`config.mk`:
```
export PLATFORM = asap7
export DESIGN_NAME = pipeline_hazard_ctrl_flat
export DESIGN_NICKNAME = d
export VERILOG_FILES = /design/src/rtl/pipeline_hazard_ctrl_if.sv /design/src/rtl/pipeline_hazard_ctrl.sv /design/src/flat_wrapper.sv
export SDC_FILE = /design/constraint.sdc
export NUM_CORES = 1
export LEC_CHECK = 0
export ABC_CLOCK_PERIOD_IN_PS = 175
export BUFFER_PORTS_ARGS = -buffer_cell BUFx4_ASAP7_75t_R
export CORE_MARGIN = 2.5
export CORE_UTILIZATION = 34
export CORNER = TC
export CTS_CLUSTER_DIAMETER = 30
export DETAILED_ROUTE_END_ITERATION = 16
export GPL_TIMING_DRIVEN = 0
export PLACE_DENSITY = 0.83
export SLEW_MARGIN = 30
export SYNTH_ARGS = -nofsm -noshare
export SYNTH_HDL_FRONTEND = slang
export SYNTH_SLANG_ARGS = --single-unit
```
`constraint.sdc`:
```
# times in ps, capacitances in fF
create_clock -name clk -period 175 [get_ports clk]
set_input_delay 8.75 -clock clk [delete_from_list [all_inputs] [get_ports clk]]
set_output_delay 8.75 -clock clk [all_outputs]
set_load 0.5 [all_outputs]
```
`src/rtl/pipeline_hazard_ctrl_if.sv`:
```
// Bundle of the hazard controller's datapath-facing signals.
// The master is the datapath side; the slave is pipeline_hazard_ctrl.
interface pipeline_hazard_ctrl_if;
    logic [4:0]  id_rn;
    logic [4:0]  id_rm;
    logic        id_uses_rn;
    logic        id_uses_rm;
    logic        ex_memread;
    logic [4:0]  ex_rd;
    logic        ex_multicycle;
    logic        br_taken;
    logic        imem_ready;
    logic        pc_we;
    logic        ifid_we;
    logic        ifid_flush;
    logic        idex_we;
    logic        idex_bubble;
    logic        exmem_bubble;
    logic [31:0] stall_cycles;
    logic [31:0] flush_cycles;

    modport master (
        output id_rn, id_rm, id_uses_rn, id_uses_rm, ex_memread, ex_rd,
               ex_multicycle, br_taken, imem_ready,
        input  pc_we, ifid_we, ifid_flush, idex_we, idex_bubble, exmem_bubble,
               stall_cycles, flush_cycles
    );

    modport slave (
        input  id_rn, id_rm, id_uses_rn, id_uses_rm, ex_memread, ex_rd,
               ex_multicycle, br_taken, imem_ready,
        output pc_we, ifid_we, ifid_flush, idex_we, idex_bubble, exmem_bubble,
               stall_cycles, flush_cycles
    );
endinterface

```
`src/rtl/pipeline_hazard_ctrl.sv`:
```
// Stall/flush/bubble controller for the 5-stage pipeline (load-use, branch, fetch wait, multicycle EX).
// Optional performance counters are built when HAZARD_PERF_CNT_EN is defined.
module pipeline_hazard_ctrl #(
    parameter int MC_LAT = 4
) (
    input  logic                  clk,
    input  logic                  reset,
    pipeline_hazard_ctrl_if.slave hz
);
    typedef enum logic [0:0] {RUN, MC_STALL} state_t;

    // The first stall cycle happens in RUN, so the down-counter covers the rest minus release.
    localparam logic [3:0] MC_INIT = 4'(MC_LAT - 2);

    state_t     state_reg, state_next;
    logic [3:0] cnt_reg, cnt_next;
    logic       lu_hazard;
    logic       pc_we, ifid_we, ifid_flush, idex_we, idex_bubble, exmem_bubble;

    assign lu_hazard = hz.ex_memread && (hz.ex_rd != 5'd31) &&
                       ((hz.id_uses_rn && (hz.id_rn == hz.ex_rd)) ||
                        (hz.id_uses_rm && (hz.id_rm == hz.ex_rd)));

    always_comb begin
        pc_we        = 1'b1;
        ifid_we      = 1'b1;
        idex_we      = 1'b1;
        ifid_flush   = 1'b0;
        idex_bubble  = 1'b0;
        exmem_bubble = 1'b0;
        state_next   = state_reg;
        cnt_next     = cnt_reg;
        if (reset) begin
            pc_we        = 1'b0;
            ifid_we      = 1'b0;
            idex_we      = 1'b0;
            ifid_flush   = 1'b1;
            idex_bubble  = 1'b1;
            exmem_bubble = 1'b1;
        end else begin
            case (state_reg)
                RUN: begin
                    if (hz.br_taken) begin
                        ifid_flush  = 1'b1;
                        idex_bubble = 1'b1;
                    end else if (hz.ex_multicycle) begin
                        pc_we        = 1'b0;
                        ifid_we      = 1'b0;
                        idex_we      = 1'b0;
                        exmem_bubble = 1'b1;
                        state_next   = MC_STALL;
                        cnt_next     = MC_INIT;
                    end else if (lu_hazard) begin
                        pc_we       = 1'b0;
                        ifid_we     = 1'b0;
                        idex_bubble = 1'b1;
                    end else if (!hz.imem_ready) begin
                        pc_we      = 1'b0;
                        ifid_flush = 1'b1;
                    end
                end
                MC_STALL: begin
                    // Branch, load-use and fetch state are frozen behind the held IF/ID.
                    if (cnt_reg != 4'd0) begin
                        pc_we        = 1'b0;
                        ifid_we      = 1'b0;
                        idex_we      = 1'b0;
                        exmem_bubble = 1'b1;
                        cnt_next     = cnt_reg - 4'd1;
                    end else begin
                        state_next = RUN;
                    end
                end
                default: state_next = RUN;
            endcase
        end
    end

    always_ff @(posedge clk) begin
        if (reset) begin
            state_reg <= RUN;
            cnt_reg   <= 4'd0;
        end else begin
            state_reg <= state_next;
            cnt_reg   <= cnt_next;
        end
    end

    assign hz.pc_we        = pc_we;
    assign hz.ifid_we      = ifid_we;
    assign hz.ifid_flush   = ifid_flush;
    assign hz.idex_we      = idex_we;
    assign hz.idex_bubble  = idex_bubble;
    assign hz.exmem_bubble = exmem_bubble;

`ifdef HAZARD_PERF_CNT_EN
    logic [31:0] stall_cycles_reg, flush_cycles_reg;

    always_ff @(posedge clk) begin
        if (reset) begin
            stall_cycles_reg <= 32'd0;
            flush_cycles_reg <= 32'd0;
        end else begin
            if (!pc_we)
                stall_cycles_reg <= stall_cycles_reg + 32'd1;
            if (ifid_flush)
                flush_cycles_reg <= flush_cycles_reg + 32'd1;
        end
    end

    assign hz.stall_cycles = stall_cycles_reg;
    assign hz.flush_cycles = flush_cycles_reg;
`else
    assign hz.stall_cycles = 32'd0;
    assign hz.flush_cycles = 32'd0;
`endif
endmodule

```
`src/flat_wrapper.sv`:
```
// flat-port wrapper written by rule: the top's interface ports become plain ports
module pipeline_hazard_ctrl_flat 
#(
    parameter int MC_LAT = 4
)
  (clk, reset, hz_id_rn, hz_id_rm, hz_id_uses_rn, hz_id_uses_rm, hz_ex_memread, hz_ex_rd, hz_ex_multicycle, hz_br_taken, hz_imem_ready, hz_pc_we, hz_ifid_we, hz_ifid_flush, hz_idex_we, hz_idex_bubble, hz_exmem_bubble, hz_stall_cycles, hz_flush_cycles);
  pipeline_hazard_ctrl_if hz_i ();
  input  logic clk;
  input  logic reset;
  input wire logic [$bits(hz_i.id_rn)-1:0] hz_id_rn;
  input wire logic [$bits(hz_i.id_rm)-1:0] hz_id_rm;
  input wire logic [$bits(hz_i.id_uses_rn)-1:0] hz_id_uses_rn;
  input wire logic [$bits(hz_i.id_uses_rm)-1:0] hz_id_uses_rm;
  input wire logic [$bits(hz_i.ex_memread)-1:0] hz_ex_memread;
  input wire logic [$bits(hz_i.ex_rd)-1:0] hz_ex_rd;
  input wire logic [$bits(hz_i.ex_multicycle)-1:0] hz_ex_multicycle;
  input wire logic [$bits(hz_i.br_taken)-1:0] hz_br_taken;
  input wire logic [$bits(hz_i.imem_ready)-1:0] hz_imem_ready;
  output wire logic [$bits(hz_i.pc_we)-1:0] hz_pc_we;
  output wire logic [$bits(hz_i.ifid_we)-1:0] hz_ifid_we;
  output wire logic [$bits(hz_i.ifid_flush)-1:0] hz_ifid_flush;
  output wire logic [$bits(hz_i.idex_we)-1:0] hz_idex_we;
  output wire logic [$bits(hz_i.idex_bubble)-1:0] hz_idex_bubble;
  output wire logic [$bits(hz_i.exmem_bubble)-1:0] hz_exmem_bubble;
  output wire logic [$bits(hz_i.stall_cycles)-1:0] hz_stall_cycles;
  output wire logic [$bits(hz_i.flush_cycles)-1:0] hz_flush_cycles;
  assign hz_i.id_rn = hz_id_rn;
  assign hz_i.id_rm = hz_id_rm;
  assign hz_i.id_uses_rn = hz_id_uses_rn;
  assign hz_i.id_uses_rm = hz_id_uses_rm;
  assign hz_i.ex_memread = hz_ex_memread;
  assign hz_i.ex_rd = hz_ex_rd;
  assign hz_i.ex_multicycle = hz_ex_multicycle;
  assign hz_i.br_taken = hz_br_taken;
  assign hz_i.imem_ready = hz_imem_ready;
  assign hz_pc_we = hz_i.pc_we;
  assign hz_ifid_we = hz_i.ifid_we;
  assign hz_ifid_flush = hz_i.ifid_flush;
  assign hz_idex_we = hz_i.idex_we;
  assign hz_idex_bubble = hz_i.idex_bubble;
  assign hz_exmem_bubble = hz_i.exmem_bubble;
  assign hz_stall_cycles = hz_i.stall_cycles;
  assign hz_flush_cycles = hz_i.flush_cycles;
  pipeline_hazard_ctrl #(.MC_LAT(MC_LAT)) u_core (.clk(clk), .reset(reset), .hz(hz_i));
endmodule
```
* Word-level counts from Yosys, hierarchy flattened *
Cells that the tools add are included.

word-level totals
  register bits after elaboration = 5
  latch bits = 0
  memory bits (writable) = 0
  memory bits (read-only) = 0
  input bits = 23
  output and inout port bits = 70
  logic and storage cells = 53
  memories = 0

cells by class
  $add $sub $neg = 1
  multiply operators = 0
  div/mod/pow operators = 0
  magnitude comparators = 0
  equality and inequality tests = 6
  shifts and indexed selects = 0
  muxes and demuxes = 36
  bitwise logic cells = 1
  reductions and logical operators = 7

operators by type and width
  operator                                           number
  2-to-1 mux 1 bit                                   28
  2-to-1 mux 4 bit                                   3
  == test 5 bit                                      2
  case mux 1 bit (2 select lines)                    4
  case mux 4 bit (2 select lines)                    1
  inequality test 2 bit (second input constant)      3
  inequality test 5 bit (second input constant)      1
  logical AND 1 bit                                  4
  nonzero test 4 bit                                 1
  subtractor 4 x 1 -> 4 bit (second input constant)  1
  AND reduction 3 bit                                1
  logical OR 1 bit                                   1
  inverter 1 bit                                     1

* Logic depth before layout (Yosys ltp) *
Gate-level depths: netlist (run 1).

  depth in word-level cells = 9
  mapped depth = 5
  gate-level depth less buffers = 5

* Worst setup path before layout (run 1) *
OpenSTA, ideal clock, no wires.

  path type = flip-flop to flip-flop
  start = register u_core.cnt_reg[0]
  end = register u_core.cnt_reg[2]
  arrival time = 181.0 ps
  setup slack = -26.9 ps
  cell stages (with the launch flop) = 6
  period minus slack after synthesis = 201.9 ps
  cells stage by stage = DFFHQNx1 > AND3x2 > AND3x4 > OR3x1 > AO21x1 > AOI21x1

on the way
  cells in the longest elaborated chain, start to end = 3
  elaborated cells between the ends (all ways) = 6
  those cells by class = 1 x add/sub; 1 x eq/ne; 2 x mux; 2 x reduce/logical

ends and longest elaborated chain
  item                                                                           RTL line                                                text
  start: declaration                                                             pipeline_hazard_ctrl.sv:16                              logic [3:0] cnt_reg, cnt_next;
  start signal: assignment                                                       pipeline_hazard_ctrl.sv:85                              cnt_reg <= cnt_next;
  subtractor 4 x 1 -> 4 bit / nonzero test 4 bit (equally long branches)         pipeline_hazard_ctrl.sv:69, pipeline_hazard_ctrl.sv:64
  2-to-1 mux 4 bit / inequality test 2 bit (equally long branches)               n/a
  case mux 4 bit (2 select lines) / AND reduction 3 bit (equally long branches)  n/a

Parallel ways exist; a longest one is shown, timed or not. The select of a mux whose other input is x is not followed.
A chain may end at the register's enable or synchronous reset.

* Final worst setup path (run 1) *
  start = register u_core.cnt_reg[2]
  end = output port hz_idex_we

on the way
  cells in the longest elaborated chain, start to end = 4

ends and longest elaborated chain
  item                             RTL line                    text
  nonzero test 4 bit               pipeline_hazard_ctrl.sv:64  if (cnt_reg != 4'd0) begin
  2-to-1 mux 1 bit                 pipeline_hazard_ctrl.sv:64
  case mux 1 bit (2 select lines)  pipeline_hazard_ctrl.sv:41  case (state_reg)
  2-to-1 mux 1 bit                 pipeline_hazard_ctrl.sv:33  if (reset) begin
  end: declaration                 flat_wrapper.sv:22          output wire logic [$bits(hz_i.idex_we)-1:0] hz_idex_we;

Every way passes these cells.

==> out/metrics.csv, run 1 <==
stage,metric,value,unit
power,combinational power share,0.584,
logic_synthesis,Cells after Synth,125,
drt,total wire length,422,microns
logic_synthesis,Syn Area/Cell,0.0953,sq um
logic_synthesis,Area contributors post-synth,"BUFx2 40%, DFFHQNx1 12%, XNOR2x2 11%",
timing,Clock Skews,1.59,ps
finish,layout cell share with drive strength beyond 1,0.581,
logic_synthesis,cell area after synthesis,11.9,sq um
global_route,GRT Util Overall,0.0435,
worst_setup_path,crit end category,output pin,
finish,antenna cells,0,
worst_setup_path,Worst Setup Path Type,reg -> out,
worst_setup_path,Worst R2R Path Depth,6,
logic_synthesis,Yosys top cell area share,0.398,
cts,CTS Root Cell,BUFx2,
power,Clock Power Share,0.203,
cts,# H-tree levels,1,
power,switching pwr,0.0534,mW
hold_path,hold_sp,reset,
logic_synthesis,synth cell count leaders,"65 x BUFx2, 9 x INVx1, 8 x XNOR2x2",
placed_design,dpl cell area,18.7,sq um
power,Int Pwr,0.128,mW
power,Seq pwr share,0.212,
hold_path,HP Class,in -> reg,
cts,clock sinks,5,
timing,Tcrit/Tclk final,1.31,
logic_synthesis,Synth Flop Type,DFFHQNx1,
logic_synthesis,sequential fraction of the synthesis area,0.122,
floorplanning,Row Count,21,
cts,Worst-Skew Late Latency,36,ps
placed_design,Final Wtd Congestion,0.474,
timing,Hold Slack,10.1,ps
drt,DR pass1 iterations,2,
logic_synthesis,synth unique cells,25,
finish,fillers,188,
timing,worst slew pin tran,43.7,ps
power,power per cell area,9020,mW/mm^2
logic_synthesis,asr flop ratio synth,0,
finish,Final Non-Filler Cells,271,
drt,WL/cell,1.56,microns
power,sw frac,0.295,
finish,finished layout cell area,20.1,sq um
global_route,largest net degree at the start of global routing,8,
global_route,GRT Residual Overflow,0,
finish,max reg flops,4,
floorplanning,Core Area,33.1,sq um
worst_setup_path,FF-to-FF End,u_core.cnt_reg[1]$_SDFFE_PP0P_,
finish,Final nets,253,
floorplanning,Initial Utilization,0.360,
power,Design Power,0.181,mW
worst_setup_path,CP required,166,ps
worst_setup_path,reg2reg start,u_core.cnt_reg[2]$_SDFFE_PP0P_,
worst_setup_path,crit path to,hz_idex_we,
power,leakage,20.0,nW
floorplanning,Die Footprint,119,sq um
cts,clock slew at the register clock pins of the worst setup and hold paths,12,ps
timing,final worst slack,-54.0,ps
placed_design,port bufs,27,
timing,Final Max Tran Viols,0,
worst_setup_path,critical path startpoint,u_core.cnt_reg[2]$_SDFFE_PP0P_,
worst_setup_path,"Max FO, Critical Path",5,
placed_design,Post-Place Cells,257,
drt,Via Count,1104,
timing,Slew HR,0.864,
worst_setup_path,reg2reg setup slack,-39,ps
logic_synthesis,leading area contributor after synthesis,BUFx2,
finish,area grow syn2layout,68.7,%
timing,Final setup viols,10,
logic_synthesis,YS warnings,1,
finish,fin util,0.608,
floorplanning,Die Y-Extent,10.9,microns
global_route,first-pass GRT wire length,635,microns
power,Worst VDD drop,8.94,mV
drt,ANT nets after route,0,
status,violated checks,negative setup slack,
placed_design,Setup WS pre-CTS,-36.5,ps
cts,CTS max path bufs,2,
drt,drc violations,0,
job,Max-cap violations,0,
placed_design,DP HPWL,395,microns
cts,TritonCTS clock tree,done,
timing,setup TNS,-330,ps
global_route,number of global-route vias before repair,1198,
worst_setup_path,CP arrival,220,ps
logic_synthesis,top-count cell post-synth,BUFx2,
timing,f_max,4370,MHz
timing,RSZ-0062 raised after global routing,yes,
logic_synthesis,Yosys reg bits,5,
floorplanning,IO Pins,93,
floorplanning,chip width,10.9,microns
timing,"Hold Vio Cnt, Final",0,
cts,CTS Buf Count,3,
drt,post-DR vias/cell,4.07,
worst_setup_path,Worst Setup Start Kind,register,
drt,initial DRC count,14,
timing,post-layout min period,229,ps
status,status,"finished, violations left",
## power by group through the flow
stage	Sequential, mW	Combinational (mW)	Clock, mW
2_1_floorplan	0.0404	0.0635	0
3_3_place_gp	0.0407	0.0878	0
3_5_place_dp	0.0408	0.0882	0
4_1_cts	0.0385	0.102	0.0378
5_1_grt	0.0385	0.113	0.0403
6_report	0.0385	0.106	0.0369
## worst max-delay path: stages, from the launching register on
cell,delay [ps]
DFFHQNx1,55
AND3x2,33
AND3x4,31
NOR2x2,11
OR2x2,29
INVx2,9
BUFx6f,15
## per-layer routing
layer | GRT usage | wire length, microns
M3 | 0.0756 | 164
M4 | 0.0721 | 115
M7 | 0 | 0
M6 | 0 | 0
M2 | 0.0466 | 92
M5 | 0.0277 | 51
## worst min path at each step
stage	slack (ps)	depth (start not counted)	end
final	10	3	u_core.cnt_reg[2]$_SDFFE_PP0P_
after global routing	10	3	u_core.cnt_reg[2]$_SDFFE_PP0P_
after CTS	9	3	u_core.cnt_reg[2]$_SDFFE_PP0P_
after detailed placement	34	2	u_core.cnt_reg[2]$_SDFFE_PP0P_
after global placement	33	2	u_core.cnt_reg[2]$_SDFFE_PP0P_
after floorplan	29	2	u_core.cnt_reg[2]$_SDFFE_PP0P_
## kinds of logic (layout without fill, tap and decap cells)
logic type | Yosys count | in the layout | synth area share
compound gates | 15 | 15 | 0.138
xor+xnor | 10 | 10 | 0.137
buf+inv | 74 | 115 | 0.431
flops | 5 | 5 | 0.122
other cells | 1 | 64 | 0.00367
simple gates | 20 | 20 | 0.168
## cells in the final DEF (no fill, tap or decap), drive strengths merged
| master | n |
|---|---|
| AOI21 | 3 |
| BUF | 106 |
| XNOR2 | 10 |
| OR2 | 4 |
| AND3 | 4 |
| AND5 | 1 |
| AND2 | 3 |
| INV | 9 |
| OA21 | 2 |
| TIELO | 64 |
| NAND2 | 1 |
| AO221 | 1 |
| AO32 | 2 |
| AO21 | 5 |
| NOR2 | 2 |
| DFFHQN | 5 |
| AND4 | 2 |
| OA211 | 1 |
| AO22 | 1 |
| OR3 | 3 |
## layout make-up
type / count / area (sq um) / area share
clock buffer: 4 / 0.292 / 0.0145
timing repair buffer: 37 / 3.79 / 0.189
tap: 42 / 1.22 / 0.0610
buffer: 65 / 4.74 / 0.236
sequential: 5 / 1.46 / 0.0726
multi-input combinational: 45 / 5.35 / 0.266
inverter: 9 / 0.437 / 0.0218
tie: 64 / 2.80 / 0.139
## what timing repair did
action / in CTS / in global routing
endpoints found under the setup margin: 10 / 11
endpoints found under the hold margin: 2 / 0
setup buffers: 9 / 2
pin swaps: 8 / 7
hold buffers: 1 / 0
resized for setup: 10 / 2
Note: power is estimated with default switching activity, not from simulation.
==> inputs of run 2 (changes only) <==
CELL_PAD_IN_SITES_DETAIL_PLACEMENT = 1   (was default)
CELL_PAD_IN_SITES_GLOBAL_PLACEMENT = 2   (was default)
CORE_UTILIZATION = 16   (was 34)
==> out/metrics.csv, run 2 (synthesis gave the netlist of run 1 again) <==
stage,metric,value,unit
global_route,largest net degree at the start of global routing,8,
cts,CTS Root Cell,BUFx2,
drt,post-DR vias/cell,3.91,
cts,Worst-Skew Late Latency,36,ps
worst_setup_path,CP required,166,ps
timing,Clock Skews,1.58,ps
finish,Final nets,252,
cts,TritonCTS clock tree,done,
finish,layout cell share with drive strength beyond 1,0.575,
timing,f_max,4280,MHz
timing,final worst slack,-58.9,ps
timing,Final setup viols,10,
drt,WL/cell,1.61,microns
timing,Tcrit/Tclk final,1.34,
floorplanning,Die Footprint,186,sq um
cts,CTS max path bufs,2,
drt,ANT nets after route,0,
cts,# H-tree levels,1,
finish,"commonest non-fill, non-tap cell in the layout",BUFx2,
global_route,first-pass GRT wire length,666,microns
timing,Hold Slack,11.5,ps
status,violated checks,negative setup slack,
timing,RSZ-0062 raised after global routing,yes,
finish,multi-input logic area,5.29,sq um
placed_design,DP HPWL,438,microns
worst_setup_path,Worst Setup Path Type,reg -> out,
status,status,"finished, violations left",
finish,antenna cells,0,
global_route,GRT Util Overall,0.0301,
timing,"Hold Vio Cnt, Final",0,
worst_setup_path,crit end category,output pin,
finish,most frequent cells in the layout,"70 x BUFx2, 64 x TIELOx1, 22 x BUFx4",
timing,setup TNS,-362,ps
power,Worst VDD drop,1.88,mV
worst_setup_path,CP arrival,225,ps
floorplanning,chip width,13.6,microns
hold_path,HP Class,in -> reg,
drt,total wire length,468,microns
placed_design,Final Wtd Congestion,0.488,
worst_setup_path,Worst Setup Start Kind,register,
timing,Final Max Tran Viols,0,
placed_design,Post-Place Cells,277,
worst_setup_path,"Max FO, Critical Path",4,
cts,clock sinks,5,
timing,post-layout min period,234,ps
finish,fillers,488,
floorplanning,Die Y-Extent,13.6,microns
hold_path,hold_sp,reset,
timing,worst slew pin tran,44.3,ps
floorplanning,IO Pins,93,
finish,Final Non-Filler Cells,290,
timing,Slew HR,0.862,
placed_design,port bufs,27,
finish,area grow syn2layout,72.3,%
worst_setup_path,reg2reg start,u_core.cnt_reg[2]$_SDFFE_PP0P_,
floorplanning,Initial Utilization,0.166,
job,Max-cap violations,0,
cts,clock slew at the register clock pins of the worst setup and hold paths,13,ps
global_route,number of global-route vias before repair,1190,
finish,max reg flops,4,
worst_setup_path,critical path startpoint,u_core.cnt_reg[2]$_SDFFE_PP0P_,
drt,initial DRC count,27,
drt,DR pass1 iterations,2,
drt,drc violations,0,
floorplanning,Row Count,31,
global_route,GRT Residual Overflow,0,
power,leakage,19.8,nW
cts,CTS Buf Count,3,
finish,Reg area,1.46,sq um
drt,Via Count,1135,
power,power per cell area,8790,mW/mm^2
floorplanning,Core Area,71.9,sq um
run 2: cell types whose count changed in the layout (fill, tap and decap cells not counted), sizes merged:
cell and change:
BUF -1
run 2: worst max-delay path, cell delays in order (launching register included):
cell	delay (ps)
DFFHQNx1	57
AND3x2	34
AND3x4	30
NOR2x2	12
OR2x2	29
INVx2	9
BUFx6f	15
run 2: routing by layer:
layer / wire length, microns / GRT usage
M3: 172 / 0.0501
M5: 60 / 0.0177
M6: 0 / 0
M7: 0 / 0
M4: 130 / 0.0468
M2: 104 / 0.0380
run 2: area by class of cell:
class,count,share of cell area
Tap cell,62,0.0881
Timing Repair Buffer,36,0.181
Multi-Input combinational cell,45,0.258
Clock buffer,4,0.0142
Sequential cell,5,0.0710
Inverter,9,0.0206
Buffer,65,0.231
Tie cell,64,0.136
run 2: path summary, 6_finish.rpt:
kind / endpoint / cells after the start / slack (ps)
max: hz_idex_we / 6 / -59
min: u_core.cnt_reg[2]$_SDFFE_PP0P_ / 3 / 11
max reg2reg: u_core.cnt_reg[2]$_SDFFE_PP0P_ / 6 / -30
min reg2reg: u_core.cnt_reg[3]$_SDFFE_PP0P_ / 2 / 67
run 2: report_power, final:
group,total [mW],switching [mW],internal [mW]
registers,0.0385,0.00130,0.0372
clock network,0.0375,0.0146,0.0229
logic,0.104,0.0377,0.0666
total,0.180,0.0537,0.127
run 2: timing repair:
| item | in CTS | in global routing |
|---|---|---|
| gates resized for setup | 8 | 0 |
| setup buffers | 6 | 2 |
| hold endpoints to repair | 2 | 0 |
| setup endpoints to repair | 10 | 10 |
| pin swaps | 7 | 1 |
| hold buffers | 1 | 0 |
run 2: stage by stage:
| stage | cell area, sq um | worst slack [ps] | power (mW) | utilization |
|---|---|---|---|---|
| 2_1_floorplan | 14.7 | -23.9 | 0.104 | - |
| 3_3_place_gp | 19.3 | -37.0 | 0.129 | 0.268 |
| 3_5_place_dp | 19.3 | -37.7 | 0.130 | 0.268 |
| 4_1_cts | 20.4 | -64.2 | 0.176 | 0.283 |
| 5_1_grt | 20.5 | -69.2 | 0.191 | 0.286 |
| 6_report | 20.5 | -58.9 | 0.180 | 0.286 |
